[config.mk]
export PLATFORM = ihp-sg13g2
export DESIGN_NAME = uart_core_param
export DESIGN_NICKNAME = d
export VERILOG_FILES = /design/src/rtl/uart_core_param.sv
export SDC_FILE = /design/constraint.sdc
export NUM_CORES = 1
export LEC_CHECK = 0
export BUFFER_PORTS_ARGS = -buffer_cell sg13g2_buf_2
export CORE_MARGIN = 20
export CORE_UTILIZATION = 44
export CTS_BUF_LIST = sg13g2_buf_4 sg13g2_buf_8
export DETAILED_ROUTE_END_ITERATION = 10
export HOLD_SLACK_MARGIN = 0.15
export PLACE_DENSITY = 0.67
export SYNTH_ARGS = -nofsm -noshare
export SYNTH_HDL_FRONTEND = slang
export SYNTH_SLANG_ARGS = --single-unit
[constraint.sdc]
create_clock -name clk -period 1.55 [get_ports clk]
set_input_delay 0.0775 -clock clk [delete_from_list [all_inputs] [get_ports clk]]
set_output_delay 0.0775 -clock clk [all_outputs]
set_load 0.03 [all_outputs]
[src/rtl/uart_core_param.sv]
// Full-duplex UART with a compile-time divider, data width, parity and stop-bit count.
// The TX and RX state machines are fully independent; RX uses mid-bit sampling after a 2-flop synchroniser.
module uart_core_param #(
    parameter int unsigned CLK_DIV    = 16,
    parameter int unsigned DATA_BITS  = 8,
    parameter int unsigned PARITY_EN  = 0,
    parameter int unsigned PARITY_ODD = 0,
    parameter int unsigned STOP_BITS  = 1
) (
    input  logic                 clk,
    input  logic                 reset,
    input  logic [DATA_BITS-1:0] i_tx_data,
    input  logic                 i_tx_ready,
    output logic                 o_tx_busy,
    output logic                 o_tx_data,
    input  logic                 i_rx_data,
    output logic [DATA_BITS-1:0] o_rx_data,
    output logic                 o_rx_valid,
    output logic                 o_rx_parity_err,
    output logic                 o_rx_frame_err
);

    localparam int unsigned CW = $clog2(CLK_DIV);
    localparam int unsigned BW = $clog2(DATA_BITS + 1);

    localparam logic [CW-1:0] CNT_LAST  = CW'(CLK_DIV - 1);
    localparam logic [CW-1:0] CNT_HALF  = CW'(CLK_DIV / 2 - 1);
    localparam logic [BW-1:0] BIT_LAST  = BW'(DATA_BITS - 1);
    localparam logic [BW-1:0] STOP_LAST = BW'(STOP_BITS - 1);
    localparam logic          PAR_EN    = (PARITY_EN != 0);
    localparam logic          PAR_ODD   = (PARITY_ODD != 0);

    // ------------------------------------------------------------------
    // Transmitter
    // ------------------------------------------------------------------
    typedef enum logic [2:0] {TxIdle, TxStart, TxData, TxParity, TxStop} tx_state_t;

    tx_state_t            tx_state;
    logic [CW-1:0]        tx_cnt;
    logic [BW-1:0]        tx_bit;
    logic [DATA_BITS-1:0] tx_shift;
    logic                 tx_par;
    logic                 tx_tick;

    assign tx_tick = (tx_cnt == CNT_LAST);

    always_ff @(posedge clk or posedge reset) begin
        if (reset) begin
            tx_state  <= TxIdle;
            tx_cnt    <= '0;
            tx_bit    <= '0;
            tx_shift  <= '0;
            tx_par    <= 1'b0;
            o_tx_data <= 1'b1;
            o_tx_busy <= 1'b0;
        end else begin
            if (tx_state != TxIdle) begin
                tx_cnt <= tx_tick ? '0 : tx_cnt + 1'b1;
            end
            case (tx_state)
                TxIdle: begin
                    if (i_tx_ready) begin
                        tx_shift  <= i_tx_data;
                        tx_par    <= (^i_tx_data) ^ PAR_ODD;
                        tx_cnt    <= '0;
                        tx_bit    <= '0;
                        o_tx_data <= 1'b0;
                        o_tx_busy <= 1'b1;
                        tx_state  <= TxStart;
                    end
                end
                TxStart: begin
                    if (tx_tick) begin
                        o_tx_data <= tx_shift[0];
                        tx_state  <= TxData;
                    end
                end
                TxData: begin
                    if (tx_tick) begin
                        if (tx_bit == BIT_LAST) begin
                            tx_bit <= '0;
                            if (PAR_EN) begin
                                o_tx_data <= tx_par;
                                tx_state  <= TxParity;
                            end else begin
                                o_tx_data <= 1'b1;
                                tx_state  <= TxStop;
                            end
                        end else begin
                            tx_bit    <= tx_bit + 1'b1;
                            tx_shift  <= tx_shift >> 1;
                            o_tx_data <= tx_shift[1];
                        end
                    end
                end
                TxParity: begin
                    if (tx_tick) begin
                        o_tx_data <= 1'b1;
                        tx_state  <= TxStop;
                    end
                end
                TxStop: begin
                    // tx_bit is reused here to count stop-bit periods
                    if (tx_tick) begin
                        if (tx_bit == STOP_LAST) begin
                            tx_bit    <= '0;
                            o_tx_busy <= 1'b0;
                            tx_state  <= TxIdle;
                        end else begin
                            tx_bit <= tx_bit + 1'b1;
                        end
                    end
                end
                default: begin
                    o_tx_data <= 1'b1;
                    o_tx_busy <= 1'b0;
                    tx_state  <= TxIdle;
                end
            endcase
        end
    end

    // ------------------------------------------------------------------
    // Receiver
    // ------------------------------------------------------------------
    logic rx_meta;
    logic rx_s;

    always_ff @(posedge clk or posedge reset) begin
        if (reset) begin
            rx_meta <= 1'b1;
            rx_s    <= 1'b1;
        end else begin
            rx_meta <= i_rx_data;
            rx_s    <= rx_meta;
        end
    end

    typedef enum logic [2:0] {RxIdle, RxStart, RxData, RxParity, RxStop, RxBreak} rx_state_t;

    rx_state_t            rx_state;
    logic [CW-1:0]        rx_cnt;
    logic [BW-1:0]        rx_bit;
    logic [DATA_BITS-1:0] rx_shift;
    logic                 rx_par;
    logic                 rx_perr;
    logic                 rx_tick;
    logic                 rx_half;

    assign rx_tick = (rx_cnt == CNT_LAST);
    assign rx_half = (rx_cnt == CNT_HALF);

    always_ff @(posedge clk or posedge reset) begin
        if (reset) begin
            rx_state        <= RxIdle;
            rx_cnt          <= '0;
            rx_bit          <= '0;
            rx_shift        <= '0;
            rx_par          <= 1'b0;
            rx_perr         <= 1'b0;
            o_rx_data       <= '0;
            o_rx_valid      <= 1'b0;
            o_rx_parity_err <= 1'b0;
            o_rx_frame_err  <= 1'b0;
        end else begin
            o_rx_valid <= 1'b0;
            case (rx_state)
                RxIdle: begin
                    rx_cnt <= '0;
                    if (!rx_s) begin
                        rx_state <= RxStart;
                    end
                end
                RxStart: begin
                    // Half a bit in: a line already back high was only a glitch
                    if (rx_half) begin
                        rx_cnt <= '0;
                        if (rx_s) begin
                            rx_state <= RxIdle;
                        end else begin
                            rx_bit   <= '0;
                            rx_par   <= 1'b0;
                            rx_state <= RxData;
                        end
                    end else begin
                        rx_cnt <= rx_cnt + 1'b1;
                    end
                end
                RxData: begin
                    if (rx_tick) begin
                        rx_cnt   <= '0;
                        rx_shift <= {rx_s, rx_shift[DATA_BITS-1:1]};
                        rx_par   <= rx_par ^ rx_s;
                        if (rx_bit == BIT_LAST) begin
                            rx_bit   <= '0;
                            rx_perr  <= 1'b0;
                            rx_state <= PAR_EN ? RxParity : RxStop;
                        end else begin
                            rx_bit <= rx_bit + 1'b1;
                        end
                    end else begin
                        rx_cnt <= rx_cnt + 1'b1;
                    end
                end
                RxParity: begin
                    if (rx_tick) begin
                        rx_cnt   <= '0;
                        rx_perr  <= rx_s ^ rx_par ^ PAR_ODD;
                        rx_state <= RxStop;
                    end else begin
                        rx_cnt <= rx_cnt + 1'b1;
                    end
                end
                RxStop: begin
                    if (rx_tick) begin
                        rx_cnt          <= '0;
                        o_rx_data       <= rx_shift;
                        o_rx_parity_err <= rx_perr;
                        o_rx_frame_err  <= ~rx_s;
                        o_rx_valid      <= 1'b1;
                        rx_state        <= rx_s ? RxIdle : RxBreak;
                    end else begin
                        rx_cnt <= rx_cnt + 1'b1;
                    end
                end
                RxBreak: begin
                    rx_cnt <= '0;
                    if (rx_s) begin
                        rx_state <= RxIdle;
                    end
                end
                default: begin
                    rx_cnt   <= '0;
                    rx_state <= RxIdle;
                end
            endcase
        end
    end

endmodule

==> results of run 1 <==
## stage by stage
step | util | std cells | instance area, um2 | setup slack [ns]
finish | 0.510 | 309 | 5440 | 0.316
global route | 0.510 | 309 | 5440 | 0.221
CTS | 0.510 | 309 | 5440 | 0.320
detailed placement | 0.482 | 289 | 5140 | 0.318
global placement | 0.482 | 289 | 5140 | 0.354
floorplan | - | 251 | 4860 | 0.301
## state kept, by name, summed over array words and instances, names as in the netlist
signal	count
o_rx_data	8
o_rx_frame_err	1
o_rx_parity_err	1
o_rx_valid	1
o_tx_busy	1
o_tx_data	1
rx_bit	4
rx_cnt	4
rx_meta	1
rx_par	1
rx_perr	1
rx_s	1
rx_shift	8
rx_state	3
tx_bit	4
tx_cnt	4
tx_shift	8
tx_state	3
## layout by cell type (no fill, tap or decap)
cell | netlist | final
sg13g2_and3_1 | 2 | 2
sg13g2_nand3_1 | 15 | 15
sg13g2_nor4_1 | 3 | 3
sg13g2_nand2_1 | 9 | 9
sg13g2_and2_1 | 7 | 7
sg13g2_buf_4 | 2 | 9
sg13g2_a22oi_1 | 1 | 1
sg13g2_mux2_1 | 37 | 37
sg13g2_nand3b_1 | 3 | 3
sg13g2_dfrbpq_1 | 55 | 55
sg13g2_nor2_2 | 1 | 1
sg13g2_or2_1 | 2 | 2
sg13g2_a221oi_1 | 1 | 1
sg13g2_xor2_1 | 2 | 2
sg13g2_buf_2 | 4 | 26
sg13g2_nand2b_1 | 8 | 8
sg13g2_inv_1 | 14 | 15
sg13g2_a21o_1 | 2 | 2
sg13g2_o21ai_1 | 21 | 21
sg13g2_xnor2_1 | 3 | 3
sg13g2_and4_1 | 2 | 2
sg13g2_or3_1 | 2 | 2
sg13g2_dlygate4sd3_1 | 0 | 10
sg13g2_nand4_1 | 7 | 7
sg13g2_nor3_1 | 4 | 4
sg13g2_nor2_1 | 16 | 16
sg13g2_buf_1 | 4 | 23
sg13g2_or4_1 | 3 | 3
sg13g2_nor2b_1 | 4 | 4
sg13g2_a21oi_1 | 14 | 14
sg13g2_nor3_2 | 2 | 2
## metal layers
| layer | vias to the layer above | routed length [um] | global-route usage | part of all wire |
|---|---|---|---|---|
| Metal4 | 0 | 157 | 0 | 0.022 |
| Metal2 | 869 | 3770 | 0.124 | 0.52 |
| Metal1 | 1041 | - | - | - |
| Metal5 | - | 0 | 0 | 0 |
| Metal3 | 41 | 3330 | 0.0762 | 0.46 |
## kinds of logic after synthesis
| family | after synthesis | synth area share |
|---|---|---|
| DFF | 55 | 0.555 |
| xor gates and xnor gates | 5 | 0.0149 |
| muxes | 37 | 0.138 |
| and+or+nand+nor | 90 | 0.177 |
| AOI/OAI and AO/OA | 39 | 0.0758 |
| buffers and inverters | 25 | 0.0400 |
## timing repair
item	CTS	global route
hold endpoints to repair	11	0
resized for setup	0	0
hold buffers	10	0
## power groups by stage
stage,sequential (W),combinational (W),clock [W]
global placement,0.00264,0.000828,0
floorplan,0.00258,0.000698,0
finish,0.00262,0.000856,0.000505
CTS,0.00262,0.000859,0.000526
detailed placement,0.00264,0.000843,0
global route,0.00265,0.000959,0.000579
## how the worst max path moves through the flow
stage                              from                  endpoint  depth (start not counted)
floorplan                         reset  o_rx_data[0]$_DFFE_PP0P_                          1
global placement    tx_cnt[2]$_DFF_PP0_   tx_shift[1]$_DFFE_PP0P_                          5
detailed placement  tx_cnt[2]$_DFF_PP0_   tx_shift[5]$_DFFE_PP0P_                          5
CTS                 tx_cnt[2]$_DFF_PP0_   tx_shift[5]$_DFFE_PP0P_                          5
global route        tx_cnt[2]$_DFF_PP0_   tx_shift[5]$_DFFE_PP0P_                          5
finish              tx_cnt[2]$_DFF_PP0_   tx_shift[4]$_DFFE_PP0P_                          5
## final cells by class
cell class | instances | area share
Timing Repair Buffer | 59 | 0.104
Clock buffer | 9 | 0.0240
Inverter | 14 | 0.0140
Multi-Input combinational cell | 171 | 0.362
Sequential cell | 55 | 0.495
Clock inverter | 1 | 0.00100
==> flow_summary.yaml, run 1 <==
outcome:
  run_status: "finished clean"
power:
  p_total_w: 0.00398
  p_sw_w: 0.000930
  power.switching_fraction: 0.234
  power.share.sequential: 0.658
  combinationalPowerShare: 0.215
  internal_power_w: 0.00305
  power.clock.fraction: 0.127
  cellPowerDensity_nw_per_um2: 731
  cellLeakagePower_nw: 359
  vdd_drop_max_mv: 5.04
routing:
  finalWirelength_um: 7270
  post-route-drc-count: 0
  drt-vias-per-instance: 6.31
  post_drt_wl_per_cell_um: 23.5
  drt_pass1_iterations: 4
  route.vias.total: 1951
  detailedRoute.firstIterationViolations: 116
  antenna_left: 0
clocking:
  insertion_delay_ns: 0.24
  cts_setup_buffers: 0
  cts-buffers-inserted: 9
  htree_levels: 3
  clkTransAtPathRegs_ns: 0.05
  clock_tree_from_tritoncts: "done"
  clock-root-buffer: "sg13g2_buf_4"
  ctsLongestPathBuffers: 2
  clock_sink_count: 55
placed_design:
  buffer_ports.inserted: 24
  dpl.hpwl_um: 5350
  gpl.final_weighted_congestion: 0.512
critical_path:
  rr_worst_depth: 5
  register_to_register_setup_slack_ns: 0.32
  cp_max_fo: 8
  timing.critical_path.from_type: "register"
  worstPathRequired_ns: 1.67
  category_of_the_worst_setup_path_capture_point: "register"
  cpPeakStageDelay_ns: 0.24
  critical_path.cell_chain: "and4_1 -> nand3_1 -> o21ai_1 -> buf_1 -> mux2_1"
  worst_r2r_startpoint: "tx_cnt[2]$_DFF_PP0_"
  crit_arrival_ns: 1.36
  r2r-end: "tx_shift[4]$_DFFE_PP0P_"
  path_buf_inv: 1
  timing.critical_path.slowest_stage_cell: "sg13g2_dfrbpq_1"
  path_class: "reg -> reg"
  critical_path.top_delay_family: "simple AND/OR/NAND/NOR gates"
yosys:
  synthesis.instances: 251
  synth_commonest_cells: "sg13g2_dfrbpq_1, sg13g2_mux2_1, sg13g2_o21ai_1, sg13g2_nor2_1, sg13g2_nand3_1"
  yosys.cell_types.count: 31
  syn-cell-area_um2: 4860
  synth.largest_area_cell: "sg13g2_dfrbpq_1"
  most_used_flip_flop_cell_after_synthesis: "sg13g2_dfrbpq_1"
  synth_largest_type_area_fraction: 0.555
  seq_area_frac_synth: 0.555
  postSynthRegisterBits: 55
  synth.area.top_cells: "sg13g2_dfrbpq_1, sg13g2_mux2_1, sg13g2_o21ai_1, sg13g2_nand3_1, sg13g2_a21oi_1"
  synthesis_warnings: 1
  synth.avg_cell_area_um2: 19.4
  synthesis.nets: 263
  synthMostInstantiatedCell: "sg13g2_dfrbpq_1"
sta:
  max_freq_mhz: 810
  final-hold-violation-count: 0
  final.hold.worst_slack_ns: 0.193
  final.setup_skew_ns: 0.00518
  pins_over_their_fanout_limit: 0
  tightest_slew_ns: 0.348
  slew_headroom: 0.861
  tns_ns: 0
  max_slew_violation_total_from_the_final_report: 0
  setup_viol: 0
  period_needed_ns: 1.23
  period_share: 0.796
  grt_setup_unrepaired: "no"
die:
  die_h_um: 145
  start_util: 0.455
  floorplan.tapcells: 0
  area_of_the_die_um2: 21000
  fp.dieW_um: 145
  core_region_area_um2: 10700
  standard_cell_row_count: 27
  num_io_pins: 25
min_path:
  hold_path_class: "in -> async"
layout:
  drive_gt1_frac: 0.123
  sequential_cell_area_um2: 2690
  nets: 322
  syn_to_final_growth_pct: 12.0
  fillCellCount: 578
  antenna_cells_inserted: 0
  multi_input_comb_area_um2: 1970
grt:
  global_route_wire_length_before_repair_um: 12000
  grt.total_usage: 0.0487
  grt_start_max_net_pins: 9
  grt_remaining_overflow: 0
  grt_pass1_vias: 2050
  initial_antenna_violation_count: 0
flow_run:
  cap_viol_max_count: 0
(Power assumes the default switching activity.)
==> run 2, diff against run 1 <==
- PLACE_DENSITY: 0.67 -> 0.69
- clock period: 1.55 -> 1.1 ns (I/O delays scaled with it)
==> run 2 against run 1 <==
Utilization increased by 2.8 points. Setup slack got worse by 0.30 ns. Total power up 45%. Cell area up 5.6%. Non-clock buffer count grew 26. Sequential share of layout area fell by 2.5 points.
==> flow_summary.yaml, run 2 (synthesized netlist as in run 1, its figures left out) <==
outcome:
  run_status: "finished clean"
critical_path:
  cp_max_fo: 8
  path_class: "reg -> reg"
  worstPathRequired_ns: 1.21
  timing.critical_path.from_type: "register"
  category_of_the_worst_setup_path_capture_point: "register"
  register_to_register_setup_slack_ns: 0.02
  rr_worst_depth: 5
  worst_r2r_startpoint: "rx_cnt[2]$_DFF_PP0_"
  crit_arrival_ns: 1.20
  r2r-end: "rx_shift[7]$_DFFE_PP0P_"
die:
  fp.dieW_um: 145
  area_of_the_die_um2: 21000
  die_h_um: 145
  standard_cell_row_count: 27
  start_util: 0.455
  num_io_pins: 25
  floorplan.tapcells: 0
  core_region_area_um2: 10700
placed_design:
  gpl.final_weighted_congestion: 0.499
  postPlaceCellArea_um2: 5290
  dpl.hpwl_um: 5520
  buffer_ports.inserted: 24
grt:
  global_route_wire_length_before_repair_um: 12000
  grt_remaining_overflow: 0
  initial_antenna_violation_count: 0
  grt_start_max_net_pins: 9
  grt.total_usage: 0.0490
  grt_pass1_vias: 2030
routing:
  route.vias.total: 2039
  drt_pass1_iterations: 4
  detailedRoute.firstIterationViolations: 116
  post-route-drc-count: 0
  finalWirelength_um: 7490
  drt-vias-per-instance: 6.09
  post_drt_wl_per_cell_um: 22.4
  antenna_left: 0
layout:
  drive_gt1_frac: 0.179
  nets: 348
  area_of_all_placed_cells_without_fillers_um2: 5750
  syn_to_final_growth_pct: 18.3
  final_core_utilization: 0.538
  layout_commonest_cell: "sg13g2_dfrbpq_1"
  top_registers: "o_rx_data: 8 flops, rx_shift: 8 flops, tx_shift: 8 flops"
  final_cell_mix: "sg13g2_dfrbpq_1, sg13g2_mux2_1, sg13g2_buf_2"
  antenna_cells_inserted: 0
power:
  vdd_drop_max_mv: 8.31
  combinationalPowerShare: 0.246
  cellPowerDensity_nw_per_um2: 1010
  power.share.sequential: 0.632
  p_sw_w: 0.00136
  cellLeakagePower_nw: 339
  internal_power_w: 0.00442
  power.clock.fraction: 0.121
  power.switching_fraction: 0.235
sta:
  max_freq_mhz: 922
  grt_setup_unrepaired: "yes"
  slew_headroom: 0.914
  final.setup_skew_ns: 0.00394
  tightest_slew_ns: 0.215
  setup_viol: 0
  max_slew_violation_total_from_the_final_report: 0
  period_needed_ns: 1.08
  pins_over_their_fanout_limit: 0
  period_share: 0.986
  final-hold-violation-count: 0
clocking:
  cts-buffers-inserted: 9
  clock_tree_from_tritoncts: "done"
  clock_sink_count: 55
  ctsLongestPathBuffers: 2
  htree_levels: 3
  clock-root-buffer: "sg13g2_buf_4"
  clkTransAtPathRegs_ns: 0.05
  insertion_delay_ns: 0.23
flow_run:
  cap_viol_max_count: 0
min_path:
  timing.hold.worst_path_depth: 0
  hold_path_class: "reg -> reg"
  hold_path.startpoint: "rx_meta$_DFF_PP1_"
  min_to: "rx_s$_DFF_PP1_"
-- run 2: cell types whose count changed in the layout (fill, tap and decap cells not counted), sizes merged --
cell / delta
buf: +25
dlygate4sd3: +1
-- run 2: worst max-delay path by stage --
stage                                    from                       to  slack [ns]
after floorplan           tx_cnt[2]$_DFF_PP0_  tx_shift[0]$_DFFE_PP0P_        0.01
after global placement    tx_cnt[2]$_DFF_PP0_  tx_shift[5]$_DFFE_PP0P_        0.06
after detailed placement  tx_cnt[2]$_DFF_PP0_  tx_shift[3]$_DFFE_PP0P_       -0.04
after CTS                 tx_cnt[3]$_DFF_PP0_  tx_shift[3]$_DFFE_PP0P_        0.02
after global routing      rx_cnt[3]$_DFF_PP0_       rx_par$_DFFE_PP0P_       -0.06
final                     rx_cnt[2]$_DFF_PP0_  rx_shift[7]$_DFFE_PP0P_        0.02
-- run 2: final cells by class --
cell class	count	area, um2
sequential	55	2700
clock inverter	1	5.44
multi-input combinational	171	1980
clock buffer	9	131
timing repair buffer	85	846
inverter	14	78.0
fill	599	4930
-- run 2: per-stage QoR --
| stage | TNS, ns | power, W | cells | hold slack, ns | setup WS (ns) |
|---|---|---|---|---|---|
| after global placement | 0 | 0.00495 | 303 | 0.165 | 0.0629 |
| final | 0 | 0.00578 | 335 | 0.199 | 0.0158 |
| after global routing | -0.510 | 0.00605 | 335 | 0.207 | -0.0630 |
| after floorplan | 0 | 0.00462 | 251 | 0.106 | 0.0128 |
| after detailed placement | -0.176 | 0.00499 | 303 | 0.166 | -0.0381 |
| after CTS | 0 | 0.00573 | 328 | 0.199 | 0.0154 |
-- run 2: routing by layer --
metal	up-vias	track usage	routed length, um
Metal1	1101	-	-
Metal2	903	0.127	4100
Metal3	33	0.0754	3250
Metal4	2	0	143
Metal5	-	0	2
-- run 2: power by group through the flow --
stage | Clock, W | Sequential (W) | Combinational, W
after floorplan | 0 | 0.00363 | 0.000984
after global placement | 0 | 0.00367 | 0.00128
after detailed placement | 0 | 0.00368 | 0.00132
after CTS | 0.000725 | 0.00365 | 0.00135
after global routing | 0.000788 | 0.00370 | 0.00157
final | 0.000701 | 0.00365 | 0.00142
-- run 2: critical path: stages, from the launching register on --
cell	delay, ns
sg13g2_dfrbpq_1	0.21
sg13g2_nand4_1	0.13
sg13g2_buf_4	0.13
sg13g2_nor3_2	0.18
sg13g2_buf_2	0.16
sg13g2_mux2_1	0.16
-- run 2: repair_timing --
item | 4_1_cts | 5_1_grt
pin swaps | 2 | 5
hold buffers | 11 | 0
hold endpoints to repair | 15 | 0
setup buffers | 4 | 7
endpoints found under the setup margin | 13 | 34
gates resized for setup | 2 | 13
==> run 3, diff against run 2 <==
- PLACE_DENSITY: 0.69 -> 0.66
==> run 3 against run 2 <==
Sequential share of layout area is 0.78 points higher. Critical endpoint is now tx_shift[2]$_DFFE_PP0P_. First-iteration DRC count rose by 2.6%. Setup slack improved by 0.037 ns. Die area is the same. Routed wire length down 6.6%. Combinational power down 4%. Count of clock-buffer cells in the layout is the same. Register-to-register slack better by 0.04 ns. Sequential power about the same. Cell area is 1.8% lower. Non-clock buffer count fell by 7. Fmax up 3.6%.
==> flow_summary.yaml, run 3 (synthesized netlist as in run 1, its figures left out) <==
outcome:
  run_status: "finished clean"
routing:
  finalWirelength_um: 7000
  post_drt_wl_per_cell_um: 21.3
  drt-vias-per-instance: 6.12
  detailedRoute.firstIterationViolations: 119
  route.vias.total: 2007
  post-route-drc-count: 0
  antenna_left: 0
  drt_pass1_iterations: 4
clocking:
  insertion_delay_ns: 0.23
  clock_tree_from_tritoncts: "done"
  cts-buffers-inserted: 9
  clkTransAtPathRegs_ns: 0.05
  ctsLongestPathBuffers: 2
  htree_levels: 3
  clock-root-buffer: "sg13g2_buf_4"
  clock_sink_count: 55
die:
  start_util: 0.455
  core_region_area_um2: 10700
  floorplan.tapcells: 0
  num_io_pins: 25
  die_h_um: 145
  standard_cell_row_count: 27
  fp.dieW_um: 145
  area_of_the_die_um2: 21000
layout:
  antenna_cells_inserted: 0
  top_registers: "o_rx_data: 8 flops, rx_shift: 8 flops, tx_shift: 8 flops"
  final_core_utilization: 0.528
  layout_commonest_cell: "sg13g2_dfrbpq_1"
  syn_to_final_growth_pct: 16.1
  sequential_cell_area_um2: 2700
  fillCellCount: 584
  nets: 341
  drive_gt1_frac: 0.155
  stdcell_count: 328
  multi_input_comb_area_um2: 1970
  final_cell_mix: "sg13g2_dfrbpq_1, sg13g2_mux2_1, sg13g2_buf_2"
grt:
  grt_pass1_vias: 2071
  grt_util_metal4: 0.000219
  grt_most_used_layer: "Metal2"
  grt_remaining_overflow: 0
  grt_start_max_net_pins: 9
  grt.total_usage: 0.0473
  initial_antenna_violation_count: 0
  grtUsagemetal2: 0.120
  global_route.usage.metal3: 0.0747
  global_route_wire_length_before_repair_um: 11700
placed_design:
  gpl.final_weighted_congestion: 0.501
  dpl.hpwl_um: 5300
  placedCellCount: 304
  buffer_ports.inserted: 24
sta:
  tightest_slew_ns: 0.267
  max_freq_mhz: 955
  pins_over_their_fanout_limit: 0
  max_slew_violation_total_from_the_final_report: 0
  period_needed_ns: 1.05
  setup_viol: 0
  final-hold-violation-count: 0
  grt_setup_unrepaired: "yes"
  period_share: 0.952
  final.setup_skew_ns: 0.00731
  slew_headroom: 0.893
critical_path:
  cp_max_fo: 8
  worstPathRequired_ns: 1.21
  crit_arrival_ns: 1.16
  timing.critical_path.from_type: "register"
  category_of_the_worst_setup_path_capture_point: "register"
  path_class: "reg -> reg"
power:
  p_sw_w: 0.00131
  combinationalPowerShare: 0.240
  cellLeakagePower_nw: 347
  power.share.sequential: 0.638
  cellPowerDensity_nw_per_um2: 1010
  power.clock.fraction: 0.121
  power.switching_fraction: 0.230
  internal_power_w: 0.00438
  vdd_drop_max_mv: 6.94
flow_run:
  cap_viol_max_count: 0
min_path:
  hold_path_class: "reg -> reg"
-- run 3: cell types whose count changed in the layout (fill, tap and decap cells not counted), sizes merged --
cell / previous run / this run
buf: 83 / 76
-- run 3: worst max-delay path, stage by stage, from the launching register on --
cell,delay (ns)
sg13g2_dfrbpq_1,0.22
sg13g2_and4_1,0.19
sg13g2_nand3_1,0.09
sg13g2_o21ai_1,0.12
sg13g2_buf_4,0.15
sg13g2_mux2_1,0.16
-- run 3: repair_timing --
| item | in CTS | in global routing |
|---|---|---|
| resized for setup | 0 | 4 |
| hold endpoints to repair | 16 | 0 |
| setup endpoints to repair | 0 | 22 |
| setup buffers | 0 | 3 |
| hold buffers | 11 | 0 |
-- run 3: area by class of cell --
| type | instances | share of cell area |
|---|---|---|
| Sequential cell | 55 | 0.478 |
| Clock buffer | 9 | 0.0232 |
| Inverter | 14 | 0.0138 |
| Timing Repair Buffer | 78 | 0.135 |
| Clock inverter | 1 | 0.000965 |
| Multi-Input combinational cell | 171 | 0.349 |
-- run 3: path summary, 6_finish.rpt --
path / startpoint / end / slack [ns] / cells after the start
worst max-delay path: tx_cnt[3]$_DFF_PP0_ / tx_shift[2]$_DFFE_PP0P_ / 0.05 / 5
worst min-delay path: rx_meta$_DFF_PP1_ / rx_s$_DFF_PP1_ / 0.20 / 0
worst max register to register: tx_cnt[3]$_DFF_PP0_ / tx_shift[2]$_DFFE_PP0P_ / 0.05 / 5
worst min register to register: rx_meta$_DFF_PP1_ / rx_s$_DFF_PP1_ / 0.20 / 0
max in group asynchronous: reset / o_rx_data[1]$_DFFE_PP0P_ / 0.31 / 5
min in group asynchronous: reset / tx_shift[1]$_DFFE_PP0P_ / 0.45 / 3
-- run 3: power groups by stage --
stage | Sequential [W] | Clock (W) | Combinational (W)
2_1_floorplan | 0.00363 | 0 | 0.000984
3_3_place_gp | 0.00366 | 0 | 0.00130
3_5_place_dp | 0.00367 | 0 | 0.00133
4_1_cts | 0.00363 | 0.000734 | 0.00135
5_1_grt | 0.00368 | 0.000800 | 0.00151
6_report | 0.00363 | 0.000691 | 0.00137
-- run 3: routing by layer --
metal / up-vias / routed length, um
Metal5: - / 0
Metal4: 0 / 173
Metal3: 40 / 3180
Metal2: 885 / 3650
Metal1: 1082 / -
-- run 3: through the flow --
| step | setup WS, ns | total power (W) | hold WS, ns | area [um2] | TNS, ns |
|---|---|---|---|---|---|
| final | 0.0533 | 0.00569 | 0.202 | 5640 | 0 |
| after global routing | -0.0109 | 0.00599 | 0.211 | 5640 | -0.0348 |
| after CTS | 0.0129 | 0.00572 | 0.211 | 5600 | 0 |
| after detailed placement | 0.0277 | 0.00499 | 0.165 | 5290 | 0 |
| after global placement | 0.0659 | 0.00497 | 0.167 | 5290 | 0 |
| after floorplan | 0.0128 | 0.00462 | 0.106 | 4860 | 0 |
